**src/rtl/apu_pkg.sv**
```systemverilog
// apu_pkg: shared APU field widths, note record and sequencer state encoding
package apu_pkg;
    localparam int PERIOD_W = 11;
    localparam int DUTY_W = 2;
    localparam int LEN_W = 8;
    typedef struct packed {
        logic [PERIOD_W-1:0] period;
        logic [DUTY_W-1:0] duty;
        logic [LEN_W-1:0] len;
    } apu_note_t;
    typedef enum logic [1:0] {S_IDLE, S_ISSUE, S_HOLD} seq_state_t;
endpackage

```
**src/rtl/apu_tick_counter.sv**
```systemverilog
// apu_tick_counter: frame-tick prescaler plus tick down-counter, done on the last cycle of the hold
module apu_tick_counter
    import apu_pkg::*;
#(
    parameter int TICK_CYCLES = 4096
) (
    input  logic             clk,
    input  logic             rst_n,
    input  logic             start,
    input  logic             clear,
    input  logic [LEN_W-1:0] len,
    output logic             done
);
    localparam int PW = TICK_CYCLES > 1 ? $clog2(TICK_CYCLES) : 1;
    localparam logic [PW-1:0] PRE_MAX = PW'(TICK_CYCLES - 1);
    logic [PW-1:0] pre_q;
    logic [LEN_W-1:0] ticks_q;
    logic wrap;
    assign wrap = pre_q == PRE_MAX;
    assign done = wrap && ticks_q == LEN_W'(1);
    always_ff @(posedge clk) begin
        if (!rst_n || clear) begin
            pre_q <= '0;
            ticks_q <= '0;
        end else if (start) begin
            pre_q <= '0;
            ticks_q <= len;
        end else if (ticks_q != '0) begin
            pre_q <= wrap ? '0 : pre_q + 1'b1;
            ticks_q <= wrap ? ticks_q - 1'b1 : ticks_q;
        end
    end
endmodule

```
**src/rtl/apu_note_sequencer.sv**
```systemverilog
// apu_note_sequencer: plays a loaded note table out over independent period/duty valid-ready channels
module apu_note_sequencer
    import apu_pkg::*;
#(
    parameter int DEPTH = 16,
    parameter int TICK_CYCLES = 4096
) (
    input  logic                     clk,
    input  logic                     rst_n,
    input  logic [$clog2(DEPTH)-1:0] load_addr,
    input  logic [PERIOD_W-1:0]      load_period,
    input  logic [DUTY_W-1:0]        load_duty,
    input  logic [LEN_W-1:0]         load_len,
    input  logic                     load_vld,
    output logic                     load_rdy,
    input  logic                     play,
    input  logic                     loop,
    input  logic                     stop,
    output logic                     busy,
    output logic [PERIOD_W-1:0]      period_s,
    output logic                     period_s_vld,
    input  logic                     period_s_rdy,
    output logic [DUTY_W-1:0]        duty_s,
    output logic                     duty_s_vld,
    input  logic                     duty_s_rdy
);
    localparam int AW = $clog2(DEPTH);
    apu_note_t table_q [DEPTH];
    seq_state_t state_q;
    logic [AW-1:0] idx_q, idx_d;
    logic [PERIOD_W-1:0] period_q;
    logic [DUTY_W-1:0] duty_q;
    logic period_vld_q, duty_vld_q, psent_q, dsent_q;
    logic p_done, d_done, arm, tick_start, tick_done;
    apu_note_t cur, arm_note;
    assign cur = table_q[idx_q];
    assign arm_note = table_q[idx_d];
    assign p_done = psent_q | (period_vld_q & period_s_rdy);
    assign d_done = dsent_q | (duty_vld_q & duty_s_rdy);
    assign load_rdy = state_q == S_IDLE;
    assign busy = !load_rdy;
    assign period_s = period_q;
    assign duty_s = duty_q;
    assign period_s_vld = period_vld_q;
    assign duty_s_vld = duty_vld_q;
    // arm: the FSM is about to enter ISSUE at idx_d, so its valids go out on the same edge
    assign arm = (state_q == S_IDLE && play)
              || (state_q == S_ISSUE && cur.len == '0 && loop && idx_q != '0)
              || (state_q == S_HOLD && tick_done);
    assign idx_d = state_q == S_HOLD ? idx_q + 1'b1 : '0;
    assign tick_start = state_q == S_ISSUE && cur.len != '0 && p_done && d_done && !stop;
    always_ff @(posedge clk) begin
        if (load_vld && load_rdy) table_q[load_addr] <= {load_period, load_duty, load_len};
    end
    always_ff @(posedge clk) begin
        if (!rst_n) begin
            state_q <= S_IDLE;
            idx_q <= '0;
            period_q <= '0;
            duty_q <= '0;
            period_vld_q <= 1'b0;
            duty_vld_q <= 1'b0;
            psent_q <= 1'b0;
            dsent_q <= 1'b0;
        end else if (stop) begin
            state_q <= S_IDLE;
            period_vld_q <= 1'b0;
            duty_vld_q <= 1'b0;
            psent_q <= 1'b0;
            dsent_q <= 1'b0;
        end else begin
            case (state_q)
                S_IDLE: state_q <= play ? S_ISSUE : S_IDLE;
                S_ISSUE: begin
                    if (cur.len == '0) begin
                        state_q <= arm ? S_ISSUE : S_IDLE;
                    end else begin
                        period_vld_q <= period_vld_q & ~period_s_rdy;
                        duty_vld_q <= duty_vld_q & ~duty_s_rdy;
                        psent_q <= p_done & ~d_done;
                        dsent_q <= d_done & ~p_done;
                        state_q <= (p_done && d_done) ? S_HOLD : S_ISSUE;
                    end
                end
                S_HOLD: state_q <= tick_done ? S_ISSUE : S_HOLD;
                default: state_q <= S_IDLE;
            endcase
            if (arm) begin
                idx_q <= idx_d;
                if (arm_note.len != '0) begin
                    period_q <= arm_note.period;
                    duty_q <= arm_note.duty;
                    period_vld_q <= 1'b1;
                    duty_vld_q <= 1'b1;
                end
            end
        end
    end
    apu_tick_counter #(.TICK_CYCLES(TICK_CYCLES)) u_tick (
        .clk(clk),
        .rst_n(rst_n),
        .start(tick_start),
        .clear(stop),
        .len(cur.len),
        .done(tick_done)
    );
endmodule

```
**config.mk**
```make
export PLATFORM = asap7
export DESIGN_NAME = apu_note_sequencer
export DESIGN_NICKNAME = d
export VERILOG_FILES = /design/src/rtl/apu_pkg.sv /design/src/rtl/apu_tick_counter.sv /design/src/rtl/apu_note_sequencer.sv
export SDC_FILE = /design/constraint.sdc
export NUM_CORES = 1
export LEC_CHECK = 0
export BUFFER_PORTS_ARGS = -buffer_cell BUFx2_ASAP7_75t_R
export CORE_UTILIZATION = 25
export CORNER = TC
export DETAILED_ROUTE_END_ITERATION = 7
export GPL_ROUTABILITY_DRIVEN = 1
export GPL_TIMING_DRIVEN = 0
export PLACE_DENSITY = 0.41
export SYNTH_ARGS = -nofsm -noshare
export SYNTH_HDL_FRONTEND = slang
export SYNTH_SLANG_ARGS = --single-unit
```
**constraint.sdc**
```tcl
# times in ps, capacitances in fF
create_clock -name clk -period 1110 [get_ports clk]
set_input_delay 55.5 -clock clk [delete_from_list [all_inputs] [get_ports clk]]
set_output_delay 55.5 -clock clk [all_outputs]
set_load 1 [all_outputs]
```
* Yosys cells after proc, flatten, opt, wreduce, memory -nomap -nowiden *
Memories as Yosys holds them, arrays and structs flattened. A register that Yosys moved wholly into a read port is not among the register bits.
Index checks and enable logic that the tools add are counted.

word-level totals
  bits in registers = 43
  RAM bits = 336
  input port bits = 33
  output and inout port bits = 17
  logic and storage cells = 88
  memories kept = 1

operators by class
  add/subtract/negate cells = 3
  equality and inequality tests = 4
  muxes and demuxes = 23
  bitwise logic cells = 15
  reductions and logical operators = 32

memory list
  memory   depth  bits a word  rd ports  clocked after memory_dff  write ports  RTL line                  text
  table_q  16     21           2         1                         1            apu_note_sequencer.sv:28  apu_note_t table_q [DEPTH];

operators by type and width
  operator                                           count
  two-way mux 8 bit                                  3
  nonzero test 8 bit                                 3
  adder 12 x 1 -> 12 bit (second input constant)     1
  == test 12 bit (second input constant)             1
  logical AND 1 bit                                  12
  two-way mux 1 bit                                  12
  two-way mux 12 bit                                 1
  two-way mux 4 bit                                  3
  == test 8 x 1 -> 1 bit (second input constant)     1
  zero test 8 bit                                    1
  subtractor 8 x 1 -> 8 bit (second input constant)  1
  inverter 1 bit                                     7
  AND 1 bit                                          6
  two-way mux 2 bit                                  3
  case mux 2 bit (3 select lines)                    1
  AND reduction 2 bit                                3
  adder 4 x 1 -> 4 bit (second input constant)       1
  nonzero test 2 bit                                 2
  nonzero test 4 bit                                 1
  OR reduction 2 bit                                 2
  zero test 1 bit                                    3
  logical OR 1 bit                                   3
  AND reduction 3 bit                                1
  == test 2 x 1 -> 1 bit (second input constant)     1
  3 further kinds                                    4

* Logic depth before layout (Yosys ltp) *
Gate-level depths: netlist of run 1.

  depth in word-level cells = 9
  mapped depth = 13
  mapped depth without buffers = 9

* Modules after synthesis *
From an unflattened synthesis of run 1, not the netlist that was laid out.

second synthesis, totals
  cells, all modules = 2,041
  area, all modules = 267.864 µm²

modules (own cells, without submodules)
  module              times used  cells each  area each (µm²)  sequential area each (µm²)
  apu_note_sequencer  1           1,921       252.278          105.851
  apu_tick_counter    1           120         15.586           5.832

* Least setup slack after synthesis of run 1 *
No wires, ideal clock.

  kind = reg2reg
  start point = reg with a tool-made name
  end point = reg u_tick.ticks_q[5]
  setup time = 19.8 ps
  arrival = 368.8 ps
  required time = 1,090.2 ps
  slack = 721.4 ps
  cell stages (with the launch flop) = 13
  buffers on the path = 3
  period minus slack after synthesis = 388.6 ps
  cell sequence = DFFHQNx1 -> BUFx12f -> BUFx12f -> AND2x4 -> AO21x1 -> AO22x1 -> NOR2x1 -> OR5x1 -> AO211x2 -> AND5x1 -> BUFx6f -> OA211x2 -> AO31x2

RTL lines
  item                  RTL line                text
  end signal, assigned  apu_tick_counter.sv:27  ticks_q <= len;
  end signal, assigned  apu_tick_counter.sv:30  ticks_q <= wrap ? ticks_q - 1'b1 : ticks_q;
  end, declared         apu_tick_counter.sv:17  logic [LEN_W-1:0] ticks_q;

* Final worst setup path of run 1 *
  start point = reg idx_q[0]
  end point = reg period_q[7] (netlist: period_s[7])

between the ends
  word-level cells in the longest chain between the ends = 5
  elaborated cells on any way between the ends = 9
  those cells by class = add/sub: 1; mux: 1; reduce/logical: 6; memory: 1

ends and longest elaborated chain
  item                                                                  RTL line                                            text
  start, declared                                                       apu_note_sequencer.sv:30                            logic [AW-1:0] idx_q, idx_d;
  start signal, assigned                                                apu_note_sequencer.sv:89                            idx_q <= idx_d;
  adder 4 x 1 -> 4 bit / nonzero test 4 bit (equally long branches)     apu_note_sequencer.sv:50, apu_note_sequencer.sv:48
  two-way mux 4 bit / logical AND 1 bit (equally long branches)         apu_note_sequencer.sv:50, apu_note_sequencer.sv:48
  memory read (16 x 21 bit) / logical OR 1 bit (equally long branches)  --
  nonzero test 8 bit / logical OR 1 bit (equally long branches)         apu_note_sequencer.sv:90, apu_note_sequencer.sv:49
  AND reduction 3 bit (no line)                                         --
  end signal, assigned                                                  apu_note_sequencer.sv:91                            period_q <= arm_note.period;
  end, declared                                                         apu_note_sequencer.sv:31                            logic [PERIOD_W-1:0] period_q;

Several ways; a longest one is shown, not always the timed one.
A chain may end at the register's enable or synchronous reset.

==> qor.csv, run 1 <==
stage,metric,value,unit
status,status,finished clean,
clocking,clk_latency,101,ps
yosys,synth.top_cell.area_share,0.432,
floorplan,core,1020,sq um
global_route,use_m3,0.163,
finish,fin_cells,2413,
sta,finalHoldViolCount,0,
routing,m2Wirelength,3390,microns
routing,viasPerCell,7.72,
floorplan,die_h,34.1,microns
clocking,cts_tree,done,
setup_path,slowest_delay,78,ps
global_route,grt_usage,0.0775,
yosys,ys_seq_elements,383,
sta,rsz0062_at_grt,no,
yosys,synth.distinct_cells,38,
routing,drc,0,
setup_path,worst-path-buf-inv,4,
clocking,cts_setup_buffers,0,
routing,dr_wl_m3,3810,microns
global_route,grt_max_degree,22,
routing,vias,18621,
setup_path,required,1192,ps
yosys,synth_most_common_cell,AO21x1,
setup_path,cp_common_cell,BUFx2,
pwr,power_density,4440,nW/um^2
global_route,grt_pass1_wl,10900,microns
floorplan,row_count,118,
setup_path,critical_path.slowest_cell,DFFHQNx1,
yosys,synth_fp_nets,2029,
placement,gp_congestion,0.602,
yosys,syn_inst,1996,
sta,final.period_utilization,0.426,
hold_path,min_to,table_q[2][1],
clocking,cts_root_buf,BUFx8,
sta,relSlewSlack,0.709,
routing,dr.pass1.iters,4,
placement,place_inst,2340,
setup_path,critPathMaxFanout,10,
setup_path,cp-start-kind,flop,
routing,drtIter0Drc,385,
setup_path,path_cells,INVx1 > OR3x1 > BUFx2 > BUFx2 > BUFx2 > AO21x1 > OA211x2 > OR3x1 > NAND2x1 > OA211x2,
pwr,power.total,1.26,mW
hold_path,holdCritStartpoint,load_len[1],
placement,numPortBuffers,48,
setup_path,reg2regPathDepth,10,
clocking,cts_buffers,24,
finish,multi_input_area,131,sq um
setup_path,r2r-start,idx_q[0],
global_route,grt_overflow,0,
job,cap_violations,0,
floorplan,pin_count,50,
placement,dpl-instance-area,270,sq um
placement,post-place-ws,641,ps
setup_path,crit_type,reg2reg,
finish,diodes,0,
finish,num-nets-final,2132,
floorplan,dieArea,1170,sq um
global_route,grt_pass1_vias,16582,
routing,wirelength,7710,microns
yosys,synth_warnings,1,
sta,tns,0,ps
placement,hpwlAfterDp,5810,microns
clocking,clock_path_buffers,3,
setup_path,crit_family,buffers and inverters,
hold_path,hp-class,in2reg,
yosys,yosys-top-cells-count,"564 x AO21x1, 383 x DFFHQNx1, 337 x NOR2x1",
global_route,top_usage_layer,M2,
clocking,h-tree-depth,1,
global_route,grtUsagem4,0.00984,
yosys,synth_area_leaders,"DFFHQNx1 43%, AO21x1 19%, NOR2x1 11%, AND2x2 4.5%, BUFx2 4.3%",
setup_path,r2r-end,period_s[7],
pwr,ir_drop,1290,uV
yosys,async_flop_share,0,
floorplan,initial_core_util,0.253,
clocking,cts_resized,0,
yosys,avgSynthCellArea,0.129,sq um
clocking,clk_pin_slew_worst_paths,22,ps
sta,slew_violations,0,
clocking,ctsHoldBuffers,27,
yosys,synth.largest_area_cell,DFFHQNx1,
sta,fin_ws,637,ps
sta,clock_skew,11.1,ps
global_route,use_m2,0.190,
routing,ant_nets,0,
floorplan,die_x,34.1,microns
sta,max_freq,2120,MHz
sta,tightest_slew,93.1,ps
yosys,synth_seq_area_share,0.432,
sta,finalSetupViolCount,0,
routing,wl_per_cell,3.20,microns
finish,final_cell_area,283,sq um
routing,m4WireLength,338,microns
pwr,p_leak,246,nW
sta,finalCriticalPeriod,473,ps
finish,n_fill_cell,4672,
finish,area_delta_synth_final,9.46,%
finish,drive_above_1_share,0.270,
setup_path,r2r_setup_slack,637,ps
hold_path,holdPathStages,3,
setup_path,cp.arrival,555,ps
finish,seq_area,112,sq um
setup_path,cp-end-kind,flop,
yosys,syn-cell-area,258,sq um
yosys,synthFlopType,DFFHQNx1,
clocking,clock-sinks,383,
state kept, by name, summed over array words and instances (netlist names), named ones only:
name and flops:
dsent_q 1, duty_s 2, duty_s_vld 1, idx_q 4, period_s 11, period_s_vld 1
psent_q 1, state_q 2, table_q 336, u_tick.pre_q 12, u_tick.ticks_q 8
power by group:
group	switching [mW]	internal [mW]	leakage (nW)
logic	0.103	0.177	143
clock network	0.157	0.173	14.7
registers	0.0787	0.568	87.5
cell usage in the layout (no fill, tap or decap), types with 2 or more instances in the layout:
cell type	netlist	layout
AO21x1	564	564
DFFHQNx1	383	383
NOR2x1	337	337
BUFx2	154	235
AND2x2	134	134
OA211x2	73	73
NAND2x1	48	48
AND4x1	43	43
OR3x1	38	38
OA21x2	37	37
INVx1	35	35
AND3x1	33	33
BUFx16f	0	21
AO22x1	16	16
AOI22x1	16	16
AND5x1	10	10
AND2x4	10	10
XNOR2x2	9	9
OR2x2	8	8
BUFx4f	0	8
BUFx6f	5	5
OR4x1	5	5
AOI211x1	4	4
BUFx3	4	4
XOR2x2	4	4
BUFx12f	4	4
BUFx10	0	4
NAND3x1	3	3
OAI21x1	3	3
INVx3	1	3
BUFx8	0	3
AO32x1	2	2
INVx2	2	2
AOI21x1	2	2
OR5x1	2	2
layer usage:
layer / part of all wire / up-vias
M5: 0.021 / 2
M3: 0.49 / 731
M7: 0 / -
M2: 0.44 / 10734
M6: 0.00026 / 0
M1: - / 7051
M4: 0.044 / 103
worst register-to-register path: cells and delay by family (launching register included):
family	cells	stage delay, ps
buffers and inverters	4	172
AOI/OAI and AO/OA	3	103
and+or+nand+nor	3	102
DFF	1	78
through the flow:
| stage | utilization | hold slack (ps) |
|---|---|---|
| 6_report | 0.277 | 4.20 |
| 5_1_grt | 0.277 | 0.325 |
| 4_1_cts | 0.276 | 0.394 |
| 3_5_place_dp | 0.265 | 66.1 |
| 3_3_place_gp | 0.265 | 66.2 |
| 2_1_floorplan | - | 63.7 |
cell type report:
type                       count  share of cell area
buffer                       167              0.0472
clock buffer                  40              0.0329
clock inverter                 4             0.00309
inverter                      38             0.00609
multi-input combinational   1408               0.465
sequential                   383               0.395
tap                          296              0.0305
timing repair buffer          77              0.0199
cell families after synthesis:
group                     Yosys count  synth area share
AOI/OAI and AO/OA                 722             0.265
xor gates and xnor gates           13           0.00807
buffers and inverters             205            0.0584
DFF                               383             0.432
and+or+nand+nor                   673             0.236
worst max-delay path by stage:
stage | start | endpoint | slack [ps] | cells after the start
4_1_cts | idx_q[0] | period_s[7] | 642 | 10
5_1_grt | idx_q[0] | period_s[8] | 630 | 10
3_3_place_gp | idx_q[0] | period_s[7] | 639 | 10
6_report | idx_q[0] | period_s[7] | 637 | 10
3_5_place_dp | idx_q[0] | period_s[7] | 641 | 10
2_1_floorplan | flop | u_tick.ticks_q[5] | 721 | 12
No activity file was read; power rests on OpenSTA's default activity.
==> run 2, diff against run 1 <==
- PLACE_DENSITY: 0.41 -> 0.42
- clock period: 1110 -> 380 ps (I/O delays scaled with it)
==> run 2 against run 1 <==
  * The flow now finishes with violations (setup timing)
  * Worst hold slack worse by 2.2 ps
  * Maximum frequency up 13%
  * Sequential share of layout area down 1.3 points
  * Design area up 3.3%
  * Global-route usage up 0.10 points
  * Cell count up 3.3%
  * Die area unchanged
  * Worst setup slack worse by 680 ps
  * Flip-flop and latch count unchanged
  * Via count up 1.2%
  * Highest routed layer is now M5
  * Clock power rose to 2.8 times the previous value
==> qor.csv, run 2 (synthesis gave the netlist of run 1 again) <==
stage,metric,value,unit
routing,wl_per_cell,3.13,microns
sta,relSlewSlack,0.708,
setup_path,reg2regPathDepth,14,
global_route,grt_overflow,0,
routing,drtIter0Drc,360,
sta,finalCriticalPeriod,420,ps
setup_path,cp-start-kind,flop,
routing,drc,0,
global_route,grt_pass1_wl,11000,microns
sta,clock_skew,9.68,ps
finish,drive_above_1_share,0.308,
global_route,grt_max_degree,23,
hold_path,hp-class,in2reg,
floorplan,row_count,118,
clocking,cts_root_buf,BUFx8,
finish,fin_util,0.286,
floorplan,core,1020,sq um
finish,num-nets-final,2218,
pwr,p_seq_frac,0.514,
floorplan,initial_core_util,0.253,
status,status,"finished, violations left",
finish,layout_common_cells,"563 x AO21x1, 380 x DFFHQNx1, 335 x NOR2x1",
hold_path,min_to,period_s_vld,
finish,fin_cells,2492,
hold_path,holdCritStartpoint,rst_n,
finish,largest_reg_flops,336,
sta,finalHoldViolCount,0,
sta,fin_ws,-39.9,ps
sta,final.period_utilization,1.10,
sta,tightest_slew,93.5,ps
setup_path,crit_type,reg2reg,
placement,place_inst,2340,
placement,gp_congestion,0.583,
setup_path,r2r-end,period_s[3],
pwr,p_leak,264,nW
floorplan,pin_count,50,
routing,dr.pass1.iters,4,
setup_path,r2r_setup_slack,-40,ps
routing,ant_nets,0,
sta,slew_violations,0,
global_route,grt_usage,0.0785,
pwr,power_switching,973,uW
routing,vias,18843,
finish,n_fill_cell,4734,
global_route,grt_pass1_vias,16967,
setup_path,critPathMaxFanout,8,
sta,max_freq,2380,MHz
sta,rsz0062_at_grt,yes,
job,cap_violations,0,
setup_path,required,458,ps
sta,finalSetupViolCount,47,
floorplan,die_h,34.1,microns
floorplan,die_x,34.1,microns
clocking,clock_path_buffers,3,
status,violations,setup timing,
clocking,clk_pin_slew_worst_paths,16,ps
clocking,cts_tree,done,
pwr,power_density,12600,nW/um^2
routing,viasPerCell,7.56,
hold_path,holdPathStages,5,
setup_path,cp.arrival,497,ps
setup_path,cp-end-kind,flop,
floorplan,dieArea,1170,sq um
clocking,h-tree-depth,1,
finish,final_common_cell,AO21x1,
pwr,intPower,2.70,mW
routing,wirelength,7800,microns
clocking,clock-sinks,383,
pwr,p_comb_frac,0.232,
pwr,ir_drop,3540,uV
clocking,clk_latency,96,ps
finish,area_delta_synth_final,13.1,%
placement,hpwlAfterDp,5780,microns
clocking,cts_buffers,23,
finish,diodes,0,
finish,top_register,table_q,
placement,numPortBuffers,48,
pwr,swShare,0.265,
pwr,clkPwrFrac,0.254,
sta,tns,-1349,ps
## run 2: power by group through the flow
stage	logic, mW	clock network (mW)	registers (mW)
floorplan	0.723	0	1.89
global placement	0.808	0	1.93
detailed placement	0.813	0	1.93
CTS	0.855	0.948	1.89
global route	0.896	0.985	1.90
finish	0.852	0.932	1.89
## run 2: stage by stage
| stage | power, mW | worst slack (ps) | instance area (sq um) | hold slack (ps) |
|---|---|---|---|---|
| 2_1_floorplan | 2.61 | -1.25 | 259 | 27.2 |
| 3_3_place_gp | 2.74 | -91.5 | 271 | 53.5 |
| 3_5_place_dp | 2.74 | -93.8 | 271 | 53.5 |
| 4_1_cts | 3.69 | -35.2 | 291 | 1.44 |
| 5_1_grt | 3.79 | -51.0 | 292 | 3.25 |
| 6_report | 3.67 | -39.9 | 292 | 1.98 |
## run 2: worst max-delay path, cell delays in order (launching register included)
cell and delay (ps):
DFFHQNx1 61, BUFx6f 28, BUFx12f 20, BUFx6f 20, AND2x2 20, AO21x1 21
AO22x1 28, NOR2x1 19, OR5x1 26, AO211x2 38, OAI22x1 21, BUFx6f 26
NAND2x2 19, BUFx6f 23, OA211x2 26
## run 2: what timing repair did
action | CTS | global route
gates cloned | 5 | 2
setup buffers | 11 | 0
hold buffers | 98 | 0
endpoints found under the hold margin | 321 | 0
pin swaps | 19 | 2
gates resized for setup | 96 | 12
endpoints found under the setup margin | 47 | 50
## run 2: worst max-delay path by stage
stage / start / endpoint / slack [ps] / cells after the start
4_1_cts: flop / period_s[0] / -35 / 14
3_5_place_dp: idx_q[0] / period_s[6] / -94 / 10
6_report: flop / period_s[3] / -40 / 14
3_3_place_gp: idx_q[0] / period_s[6] / -91 / 10
2_1_floorplan: flop / u_tick.pre_q[0] / -1 / 12
5_1_grt: flop / period_s[2] / -51 / 13
## run 2: final cells by class
type / count / area, sq um / area share
Buffer: 167 / 15.3 / 0.0524
Clock buffer: 34 / 9.04 / 0.0310
Tap cell: 296 / 8.63 / 0.0296
Inverter: 38 / 1.81 / 0.00619
Sequential cell: 383 / 112 / 0.383
Multi-Input combinational cell: 1408 / 133 / 0.454
Clock inverter: 2 / 0.146 / 0.000499
Timing Repair Buffer: 164 / 12.9 / 0.0440
## run 2: metal layers
metal	GRT usage	up-vias	wire length, microns
M1	-	7215	-
M5	0.0101	0	155
M3	0.169	690	3910
M7	0	-	0
M4	0.00944	101	324
M6	0	0	0
M2	0.189	10837	3410
==> run 3, diff against run 2 <==
- MAX_ROUTING_LAYER: default -> M5
- PLACE_DENSITY: 0.42 -> 0.41
- clock period: 380 -> 430 ps (I/O delays scaled with it)
==> run 3 against run 2 <==
  * The run still ends with setup timing unresolved
  * Sequential share of layout area about the same
  * Via count up 0.81%
  * Global-route usage up 2.5 points
  * Worst hold slack better by 0.95 ps
  * Combinational power down 11%
  * Flip-flop and latch count unchanged
  * Cell count up 0.28%
  * Clock power down 8.7%
  * First-iteration DRC count up 14%
  * Critical endpoint is now period_s[6]
==> qor.csv, run 3 (synthesis gave the netlist of run 1 again) <==
stage,metric,value,unit
finish,layout_common_cells,"563 x AO21x1, 381 x DFFHQNx1, 334 x NOR2x1",
sta,relSlewSlack,0.732,
setup_path,crit_type,reg2reg,
routing,ant_nets,0,
routing,viasPerCell,7.60,
clocking,clock_path_buffers,3,
setup_path,critPathMaxFanout,7,
finish,num-nets-final,2218,
sta,fin_ws,-3.98,ps
placement,hpwlAfterDp,5810,microns
sta,max_freq,2300,MHz
finish,drive_above_1_share,0.309,
global_route,grt_pass1_wl,11100,microns
placement,post-place-ws,-38.6,ps
routing,drc,0,
finish,final_common_cell,AO21x1,
status,status,"finished, violations left",
sta,clock_skew,15.1,ps
routing,drtIter0Drc,411,
global_route,top_usage_layer,M2,
finish,diodes,0,
global_route,grt_pass1_vias,17053,
global_route,use_m2,0.192,
sta,rsz0062_at_grt,yes,
pwr,ir_drop,3340,uV
global_route,grt_usage,0.103,
clocking,clk_pin_slew_worst_paths,24,ps
floorplan,dieArea,1170,sq um
sta,tightest_slew,85.8,ps
floorplan,die_x,34.1,microns
setup_path,cp-end-kind,flop,
clocking,h-tree-depth,1,
finish,area_delta_synth_final,13.0,%
hold_path,hp-class,in2reg,
pwr,p_leak,260,nW
floorplan,initial_core_util,0.253,
setup_path,cp.arrival,522,ps
clocking,clock-sinks,383,
floorplan,row_count,118,
routing,dr.pass1.iters,4,
floorplan,die_h,34.1,microns
routing,wirelength,7900,microns
clocking,cts_root_buf,BUFx8,
global_route,grt_max_degree,22,
global_route,grtUsagem4,0.00911,
finish,top_register,table_q,
clocking,clk_latency,104,ps
clocking,cts_tree,done,
placement,numPortBuffers,48,
pwr,power_density,11200,nW/um^2
sta,finalCriticalPeriod,434,ps
routing,wl_per_cell,3.16,microns
sta,finalSetupViolCount,12,
clocking,cts_buffers,24,
routing,vias,18995,
floorplan,pin_count,50,
setup_path,cp-start-kind,flop,
sta,slew_violations,0,
sta,final.period_utilization,1.01,
sta,finalHoldViolCount,0,
global_route,use_m3,0.172,
job,cap_violations,0,
finish,fin_util,0.286,
status,violations,setup timing,
floorplan,core,1020,sq um
global_route,grt_overflow,0,
placement,gp_congestion,0.667,
finish,largest_reg_flops,336,
setup_path,required,518,ps
## run 3: metrics by stage
step	instances	total power [mW]	hold WS [ps]	area, sq um	TNS [ps]
5_1_grt	2499	3.37	3.03	292	-206
6_report	2499	3.28	2.93	292	-32.1
3_3_place_gp	2340	2.42	56.0	270	-588
2_1_floorplan	1996	2.31	29.7	258	0
4_1_cts	2497	3.29	0.831	291	0
3_5_place_dp	2340	2.42	55.8	270	-615
## run 3: power breakdown
group	internal [mW]	switching [mW]	total [mW]
clock network	0.447	0.404	0.851
logic	0.480	0.275	0.755
registers	1.47	0.204	1.67
total	2.39	0.882	3.28
## run 3: critical path: stages (launching register included)
cell      delay, ps
DFFHQNx1         58
BUFx12           32
BUFx12f          19
BUFx12f          25
AND2x2           19
AO21x1           24
AOI22x1          17
AND3x2           35
OR4x1            20
AO211x2          33
OAI22x1          22
BUFx6f           25
BUFx6f           19
AO21x1           21
OA211x2          34
## run 3: final cells by class
cell class / instances / area [sq um]
multi-input combinational: 1408 / 133
timing repair buffer: 164 / 13.0
tap: 296 / 8.63
clock buffer: 40 / 9.30
inverter: 38 / 1.75
clock inverter: 4 / 0.875
buffer: 166 / 14.1
sequential: 383 / 112
fill: 4743 / 730
## run 3: layer usage
layer	vias to the layer above	wire length [microns]
M1	7222	-
M7	-	0
M5	0	125
M2	10930	3440
M6	0	0
M3	743	4010
M4	100	318
## run 3: worst paths after layout
kind / depth (start not counted) / start / endpoint / slack, ps
setup / recovery: 14 / flop / period_s[6] / -4
hold / removal: 6 / stop / duty_s_vld / 3
setup reg to reg: 14 / flop / period_s[6] / -4
hold reg to reg: 2 / table_q[0][17] / table_q[0][17] / 66
## run 3: timing repair
action,CTS,global route
gates cloned,3,1
pin swaps,10,9
hold endpoints to repair,356,0
endpoints found under the setup margin,31,46
gates resized for setup,49,24
setup buffers,11,2
hold buffers,99,0
